`src/rtl/istr_reg.sv`:
```
// rtl/istr_reg.sv - SDMAC interrupt status register with snapshot-on-read and read-clear
module istr_reg #(
    parameter int SYNC_STAGES = 2,
    parameter bit CLR_ON_READ = 1'b1
) (
    input  logic       CLK,
    input  logic       RST,
    input  logic       _CS,
    input  logic       _DS,
    input  logic       R_W,
    input  logic       INTEN,
    input  logic       SCSI_INT,
    input  logic       FIFO_FF,
    input  logic       FIFO_FE,
    input  logic       OVR_P,
    input  logic       UND_P,
    input  logic       TC_P,
    output logic [7:0] DOUT,
    output logic       DOE,
    output logic       _INT
);
    localparam int NS = (SYNC_STAGES < 2) ? 2 : SYNC_STAGES;

    typedef enum logic [1:0] {IDLE, SNAP, HOLD, CLEAR} state_t;

    state_t        state_q, state_d;
    logic [NS-1:0] cs_sync_q, cs_sync_d;
    logic [NS-1:0] ds_sync_q, ds_sync_d;
    logic [NS-1:0] rw_sync_q, rw_sync_d;
    logic [NS-1:0] si_sync_q, si_sync_d;
    logic [7:0]    snap_q, snap_d;
    logic          e_int_q, e_int_d;
    logic          ue_int_q, ue_int_d;
    logic          oe_int_q, oe_int_d;
    logic          int_n_q, int_n_d;

    logic          rd;
    logic          ints;
    logic          int_f;
    logic          int_p;
    logic [7:0]    status;
    logic [2:0]    clr_mask;

    always_comb begin
        cs_sync_d = {cs_sync_q[NS-2:0], _CS};
        ds_sync_d = {ds_sync_q[NS-2:0], _DS};
        rw_sync_d = {rw_sync_q[NS-2:0], R_W};
        si_sync_d = {si_sync_q[NS-2:0], SCSI_INT};

        rd     = ~cs_sync_q[NS-1] & ~ds_sync_q[NS-1] & rw_sync_q[NS-1];
        ints   = si_sync_q[NS-1];
        int_f  = ints | e_int_q | ue_int_q | oe_int_q;
        int_p  = int_f & INTEN;
        status = {int_f, ints, e_int_q, int_p, ue_int_q, oe_int_q, FIFO_FF, FIFO_FE};
    end

    always_comb begin
        state_d  = state_q;
        snap_d   = snap_q;
        clr_mask = 3'b000;
        case (state_q)
            IDLE: begin
                if (rd) begin
                    state_d = SNAP;
                end
            end
            SNAP: begin
                snap_d  = status;
                state_d = HOLD;
            end
            HOLD: begin
                if (!rd) begin
                    state_d = CLEAR;
                end
            end
            CLEAR: begin
                // Only sticky bits the CPU actually saw are cleared.
                if (CLR_ON_READ) begin
                    clr_mask = {snap_q[5], snap_q[3], snap_q[2]};
                end
                state_d = IDLE;
            end
            default: state_d = IDLE;
        endcase

        // A set pulse coinciding with the clear keeps the bit set.
        e_int_d  = (e_int_q  & ~clr_mask[2]) | TC_P;
        ue_int_d = (ue_int_q & ~clr_mask[1]) | UND_P;
        oe_int_d = (oe_int_q & ~clr_mask[0]) | OVR_P;
        int_n_d  = ~int_p;
    end

    always_ff @(posedge CLK) begin
        if (RST) begin
            state_q   <= IDLE;
            cs_sync_q <= '1;
            ds_sync_q <= '1;
            rw_sync_q <= '0;
            si_sync_q <= '0;
            snap_q    <= 8'h00;
            e_int_q   <= 1'b0;
            ue_int_q  <= 1'b0;
            oe_int_q  <= 1'b0;
            int_n_q   <= 1'b1;
        end else begin
            state_q   <= state_d;
            cs_sync_q <= cs_sync_d;
            ds_sync_q <= ds_sync_d;
            rw_sync_q <= rw_sync_d;
            si_sync_q <= si_sync_d;
            snap_q    <= snap_d;
            e_int_q   <= e_int_d;
            ue_int_q  <= ue_int_d;
            oe_int_q  <= oe_int_d;
            int_n_q   <= int_n_d;
        end
    end

    always_comb begin
        DOE  = (state_q == HOLD);
        DOUT = DOE ? snap_q : 8'h00;
        _INT = int_n_q;
    end
endmodule
```
`config.mk`:
```
export PLATFORM = asap7
export DESIGN_NAME = istr_reg
export DESIGN_NICKNAME = d
export VERILOG_FILES = /design/src/rtl/istr_reg.sv
export SDC_FILE = /design/constraint.sdc
export NUM_CORES = 1
export LEC_CHECK = 0
export BUFFER_PORTS_ARGS = -buffer_cell BUFx2_ASAP7_75t_R
export CORE_MARGIN = 1
export CORE_UTILIZATION = 40
export CORNER = WC
export CTS_BUF_LIST = BUFx8_ASAP7_75t_R
export DETAILED_ROUTE_END_ITERATION = 12
export GPL_ROUTABILITY_DRIVEN = 0
export PLACE_DENSITY = 0.74
export SLEW_MARGIN = 10
export SYNTH_ARGS = -nofsm -noshare
export SYNTH_HDL_FRONTEND = slang
export SYNTH_SLANG_ARGS = --single-unit
```
`constraint.sdc`:
```
# times in ps, capacitances in fF
create_clock -name CLK -period 500 [get_ports CLK]
set_input_delay 100 -clock CLK [delete_from_list [all_inputs] [get_ports CLK]]
set_output_delay 100 -clock CLK [all_outputs]
set_load 1 [all_outputs]
```
[After elaboration in Yosys (flattened, before gate mapping)]
Index checks and enable logic that the tools add are counted.
Widths: inputs -> output; s select.
Cells by class
  $add $sub $neg: 0
  $mul: 0
  divide/modulo/power cells: 0
  order comparisons: 0
  equal/unequal tests: 5
  shift-type cells: 0
  multiplexer cells: 5
  bitwise logic cells: 18
  reductions and logical operators: 2
Operator list (number)
  $mux 8: 1
  $pmux 2 s4: 1
  $and 1x1->1: 6
  $not 1->1: 6
  $or 1x1->1: 6
  $eq 2x2->1 const B: 2
  $mux 2: 2
  $ne 2x2->1 const B: 2
  $mux 3: 1
  $eq 2x1->1 const B: 1
  $logic_not 2->1: 1
  $reduce_and 2->1: 1
Word-level totals
  bits in registers: 22
  bits in latches: 0
  bits in writable memories: 0
  memory bits (read-only): 0
  bits of input ports: 12
  output and inout port bits: 10
  logic and storage cells: 40
  memories kept: 0

[Longest topological paths before layout]
Gate-level depths: netlist of run 1.
  depth after elaboration: 5
  mapped depth: 5
  depth with buffers taken out: 3

[Worst setup path before layout of run 1]
No wires, ideal clock.
  path kind: reg2out
  start point: register state_q[1]
  end point: output port DOUT[0]
  data arrival time: 213.9 ps
  data required time: 400.0 ps
  path slack: 186.1 ps
  stages on the path, launching flop included: 5
  cells stage by stage: DFFHQNx1 BUFx6f INVx2 NAND2x2 NOR2x1
On the way
  word-level cells in the longest chain between the ends: 2
Ends and longest elaborated chain
  from (decl): line 26  | state_t state_q, state_d;
  from (signal assigned): line 106  | state_q <= state_d;
  $eq 2x2->1: line 120  | DOE = (state_q == HOLD);
  $mux 8: line 121  | DOUT = DOE ? snap_q : 8'h00;
  to (decl): line 18  | output logic [7:0] DOUT,
Every way passes these cells.

[Worst setup path in the final report of run 1]
  start point: register state_q[1]
  end point: output port DOUT[3]
The elaborated chain is that of the path after synthesis.

==> flow_summary_export.csv, run 1 <==
group,metric,value,unit
routing,routed_wl,186,um
worst_setup_path,reg2reg_slack,173,ps
power_and_ir_drop,p_per_area,5190,mW/mm^2
finish,final_cell_area,15.5,um^2
worst_setup_path,cp.depth,4,
die,core_area,32.5,um^2
clock_network,clk_pin_slew,23,ps
yosys,syn-num-nets,104,
die,io_pins,22,
routing,avgRoutedWirePerCell,1.26,um
clock_network,hold_buffers,0,
placed_design,placed_area,14.8,um^2
worst_hold_path,hold_class,"primary input to flop",
yosys,yosysUniqueCellTypes,20,
worst_setup_path,crit_family,"flip-flops",
worst_setup_path,startpoint,"state_q[1]",
sta,finClkSkew,2.27,ps
routing,wl_m4,18,um
clock_network,clock-sinks,22,
clock_network,h-tree-depth,1,
finish,antenna_cells,0,
sta,drv_slew,0,
worst_setup_path,end_kind,"output port",
worst_setup_path,worstPathMaxFanout,10,
yosys,synth_warnings,1,
routing,wl_m2,68,um
worst_setup_path,start_kind,"flop",
worst_setup_path,crit_slowest_cell,"DFFHQNx1",
clock_network,cts_setup_buffers,0,
routing,dr.pass1.iters,2,
worst_setup_path,r2r-end,"snap_q[5]",
status,status,"finished, final reports clean",
global_route,grt_pass1_wl,319,um
placed_design,dp_hpwl,144,um
sta,relSlewSlack,70.6,%
routing,drc_errors,0,
worst_setup_path,worstSetupPathType,"flop to output port",
yosys,synth_seq_area_share,48.2,%
routing,drt_iter0_markers,18,
sta,report.final.setup_viol,0,
global_route,grt_pass1_vias,829,
routing,viasPerCell,5.21,
run,drv_cap,0,
routing,top_layer,"M5",
sta,rsz0062_at_grt,"false",
global_route,grt_overflow,0,
routing,wl_m3,87,um
sta,fmax,2460,MHz
global_route,grt_max_degree,14,
power_and_ir_drop,ir_worst_vdd,0.00241,V
worst_setup_path,max_stage_delay,86,ps
routing,ant_nets,0,
worst_setup_path,rr_worst_depth,4,
worst_setup_path,required,400,ps
worst_setup_path,crit_path_cell_trace,"INVx2 > NAND2x2 > NOR2x1 > BUFx2",
worst_setup_path,worstPathArrival,307,ps
finish,drive_gt1_share,41.5,%
global_route,grtUsageTotal,4.21,%
clock_network,numCtsBuffers,3,
finish,syn2layout_area_growth,16.3,%
yosys,netlist_area,13.3,um^2
finish,fin_util,47.7,%
clock_network,root_buffer,"BUFx8",
die,die-area,60.3,um^2
worst_setup_path,cp-endpoint,"DOUT[3]",
clock_network,tritoncts,"built",
sta,finalHoldViolCount,0,
die,start_util,41.0,%
die,num_rows,21,
yosys,synth_area_per_cell,0.145,um^2
placed_design,numPortBuffers,21,
worst_setup_path,worst-path-buf-inv,2,
clock_network,post_cts_resized,0,
sta,max_slew.worst_pin.slew,94.2,ps
clock_network,insertion_delay,63,ps
sta,setup-tns-final,0,ps
yosys,synth-seq-cells,22,
sta,min_period,407,ps
yosys,netlist_instances,92,
die,dieWidth,7.77,um
sta,finalCritPeriodShare,81.3,%
die,die-height,7.77,um
clock_network,ctsLongestPathBuffers,2,
finish,fin_nets,119,
worst_setup_path,reg2reg_from,"state_q[0]",
power_and_ir_drop,cellLeakagePower,0.192,uW
routing,dr_total_vias,771,
-- synth_stat cells, drive strengths merged --
cell type,instances,area (um^2)
AND3,2,0.175
NAND2,5,0.554
AOI21,1,0.117
INV,9,0.423
BUF,13,1.43
OR2,3,0.262
OR3,2,0.175
AO21,1,0.0875
AND2,2,0.175
OR4,3,0.306
DFFHQN,22,6.42
OA211,8,0.933
AND4,2,0.204
OAI21,7,0.816
AOI211,2,0.350
NOR2,10,0.875
-- metal layers --
metal  vias to the layer above  GRT usage (%)
M5                           0           2.25
M2                         391           8.20
M1                         324              -
M3                          40           8.24
M6                           0              0
M7                           -              0
M4                          16           2.10
-- final cells by class --
class	instances	area, um^2
fill	173	17.0
sequential	22	6.42
multi-input combinational	48	5.03
timing repair buffer	23	1.68
tap	42	1.22
clock buffer	4	0.700
inverter	9	0.423
-- cells by family after synthesis --
logic type      count (synthesis)  share of synthesized area (%)
buf+inv                        22                           13.9
compound gates                 19                           17.3
simple gates                   29                           20.5
flops                          22                           48.2
-- cells in the final DEF (no fill, tap or decap) --
master | synthesis | layout
AND2x2 | 2 | 2
AND3x1 | 2 | 2
AND4x1 | 2 | 2
AO21x1 | 1 | 1
AOI211x1 | 2 | 2
AOI21x1 | 1 | 1
BUFx2 | 4 | 23
BUFx8 | 0 | 4
DFFHQNx1 | 22 | 22
INVx1 | 7 | 7
INVx2 | 2 | 2
NAND2x1 | 3 | 3
NAND2x2 | 2 | 2
NOR2x1 | 10 | 10
OA211x2 | 8 | 8
OAI21x1 | 7 | 7
OR2x2 | 3 | 3
OR3x1 | 2 | 2
OR4x1 | 3 | 3
-- flip-flops by register name (all words and copies together), names as in the netlist --
register and cells:
ue_int_q 1, si_sync_q 2, state_q 2, snap_q 8, _INT 1, rw_sync_q 2, oe_int_q 1, ds_sync_q 2
cs_sync_q 2, e_int_q 1
-- how the worst min path moves through the flow --
stage	from	end	slack, ps	depth (start not counted)
after global routing	R_W	rw_sync_q[0]	63	2
final	R_W	rw_sync_q[0]	65	2
after detailed placement	cs_sync_q[0]	cs_sync_q[1]	68	1
after CTS	R_W	rw_sync_q[0]	65	2
after global placement	ds_sync_q[0]	ds_sync_q[1]	68	1
after floorplan	cs_sync_q[0]	cs_sync_q[1]	67	1
-- per-stage QoR --
stage	power [uW]	worst slack (ps)	instances	hold slack, ps
after floorplan	48.1	186	92	67.4
after global placement	48.2	169	144	67.8
after detailed placement	48.3	166	144	68.3
after CTS	80.7	92.3	148	65.0
after global routing	82.1	79.2	148	63.0
final	80.3	93.5	148	65.0
-- power breakdown --
part           switching (uW)  internal, uW
sequential              0.621          42.1
combinational            1.85          2.19
clock                    12.1          21.2
Power figures use the tool's default switching activity.
==> run 2, diff against run 1 <==
--- a/config.mk
+++ b/config.mk
@@ -12,7 +12,7 @@
 export CTS_BUF_LIST = BUFx8_ASAP7_75t_R
 export DETAILED_ROUTE_END_ITERATION = 12
 export GPL_ROUTABILITY_DRIVEN = 0
-export PLACE_DENSITY = 0.74
+export PLACE_DENSITY = 0.76
 export SLEW_MARGIN = 10
 export SYNTH_ARGS = -nofsm -noshare
 export SYNTH_HDL_FRONTEND = slang
==> constraint.sdc (replaced) <==
# times in ps, capacitances in fF
create_clock -name CLK -period 344 [get_ports CLK]
set_input_delay 68.8 -clock CLK [delete_from_list [all_inputs] [get_ports CLK]]
set_output_delay 68.8 -clock CLK [all_outputs]
set_load 1 [all_outputs]
==> flow_summary_export.csv, run 2 (synthesis gave the netlist of run 1 again) <==
group,metric,value,unit
die,start_util,41.0,%
sta,finClkSkew,2.10,ps
routing,drt_iter0_markers,18,
global_route,grt_max_degree,14,
power_and_ir_drop,internal_power,95.3,uW
finish,final_common_cell,"DFFHQNx1",
finish,regMostFlops,"snap_q",
routing,viasPerCell,5.18,
worst_setup_path,worstPathArrival,278,ps
worst_hold_path,hp-start,"R_W",
clock_network,clk_pin_slew,23,ps
placed_design,dp_hpwl,143,um
power_and_ir_drop,sw_frac_of_total,18.5,%
power_and_ir_drop,cellLeakagePower,0.216,uW
run,drv_cap,0,
finish,final_cell_mix,"DFFHQNx1 (22), BUFx2 (18), NOR2x1 (10)",
placed_design,numPortBuffers,21,
global_route,grt_pass1_wl,337,um
clock_network,ctsLongestPathBuffers,2,
sta,layout_setup_ws,-3.02,ps
die,core_area,32.5,um^2
die,dieWidth,7.77,um
finish,nFillCells,165,
sta,setup-tns-final,-12.9,ps
power_and_ir_drop,p_comb_share,5.2,%
routing,drc_errors,0,
power_and_ir_drop,power_frac_clock,41.7,%
finish,largest_reg_flops,8,
finish,fin_util,49.6,%
worst_setup_path,required,275,ps
sta,report.final.setup_viol,6,
clock_network,numCtsBuffers,3,
clock_network,root_buffer,"BUFx8",
sta,fin_hold_ws,34.0,ps
routing,avgRoutedWirePerCell,1.26,um
power_and_ir_drop,finalPower,117,uW
status,violations,"setup timing",
sta,max_slew.worst_pin.slew,72.8,ps
die,io_pins,22,
sta,rsz0062_at_grt,"true",
finish,syn2layout_area_growth,21.1,%
sta,finalCritPeriodShare,101,%
finish,final_cell_count_no_fill,153,
global_route,grtUsageTotal,4.51,%
sta,finalHoldViolCount,0,
placed_design,dpl.cell_count,144,
worst_hold_path,hold_class,"primary input to flop",
worst_setup_path,worstPathMaxFanout,6,
sta,min_period,347,ps
clock_network,tritoncts,"built",
status,status,"finished with violations",
worst_setup_path,worstSetupPathType,"flop to output port",
die,die-height,7.77,um
sta,relSlewSlack,77.3,%
finish,antenna_cells,0,
clock_network,insertion_delay,63,ps
worst_setup_path,reg2reg_from,"state_q[0]",
worst_setup_path,end_kind,"output port",
finish,drive_gt1_share,44.1,%
routing,ant_nets,0,
finish,fin_nets,124,
power_and_ir_drop,p_per_area,7280,mW/mm^2
routing,dr.pass1.iters,2,
global_route,grt_pass1_vias,786,
routing,dr_total_vias,793,
global_route,grt_overflow,0,
sta,drv_slew,0,
die,die-area,60.3,um^2
routing,routed_wl,193,um
sta,fmax,2880,MHz
clock_network,clock-sinks,22,
power_and_ir_drop,p_seq_share,53.0,%
clock_network,hold_buffers,0,
power_and_ir_drop,switchingPower,21.7,uW
power_and_ir_drop,ir_worst_vdd,0.00495,V
clock_network,h-tree-depth,1,
die,num_rows,21,
worst_setup_path,startpoint,"state_q[1]",
worst_setup_path,start_kind,"flop",
run 2: cell count changes in the layout (fill, tap and decap cells not counted), sizes merged:
cell,delta
BUF,+5
run 2: area by class of cell:
class / count / area [um^2] / area share, %
multi-input combinational: 48 / 5.03 / 31.3
timing repair buffer: 28 / 2.30 / 14.3
tap: 42 / 1.22 / 7.61
clock buffer: 4 / 0.700 / 4.35
inverter: 9 / 0.423 / 2.63
sequential: 22 / 6.42 / 39.9
run 2: critical path: stages, from the launching register on:
cell and delay [ps]:
DFFHQNx1 86, INVx2 21, NAND2x2 25, BUFx6f 35, NOR2x1 16, BUFx3 31
run 2: final timing paths:
kind,cells after the start,endpoint,slack [ps]
hold reg to reg,1,ds_sync_q[1],68
setup reg to reg,4,oe_int_q,32
setup / recovery,5,DOUT[0],-3
hold / removal,2,rw_sync_q[0],34
run 2: timing repair:
item / in CTS / in global routing
setup buffers: 4 / 1
gates resized for setup: 8 / 0
setup endpoints to repair: 9 / 9
pin swaps: 1 / 0
run 2: layer usage:
layer | vias up | part of all wire, % | wire [um] | global-route usage [%]
M7 | - | 0 | 0 | 0
M6 | 0 | 0 | 0 | 0
M5 | 0 | 4.7 | 9 | 1.96
M4 | 14 | 8.3 | 16 | 2.59
M3 | 40 | 47 | 90 | 8.35
M2 | 405 | 40 | 77 | 9.40
M1 | 334 | - | - | -
run 2: power groups by stage:
stage               registers [uW]  logic [uW]  clock network [uW]
floorplan                     63.9        5.93                   0
global placement              64.1        5.93                   0
detailed placement            64.0        6.05                   0
CTS                           62.1        6.17                49.3
global route                  62.2        6.50                51.4
finish                        62.1        6.14                48.9
run 2: per-stage QoR:
stage,instance area [um^2],setup slack (ps)
floorplan,13.3,61.3
global placement,14.8,34.0
detailed placement,14.8,31.3
CTS,16.0,-2.75
global route,16.1,-13.3
finish,16.1,-3.02
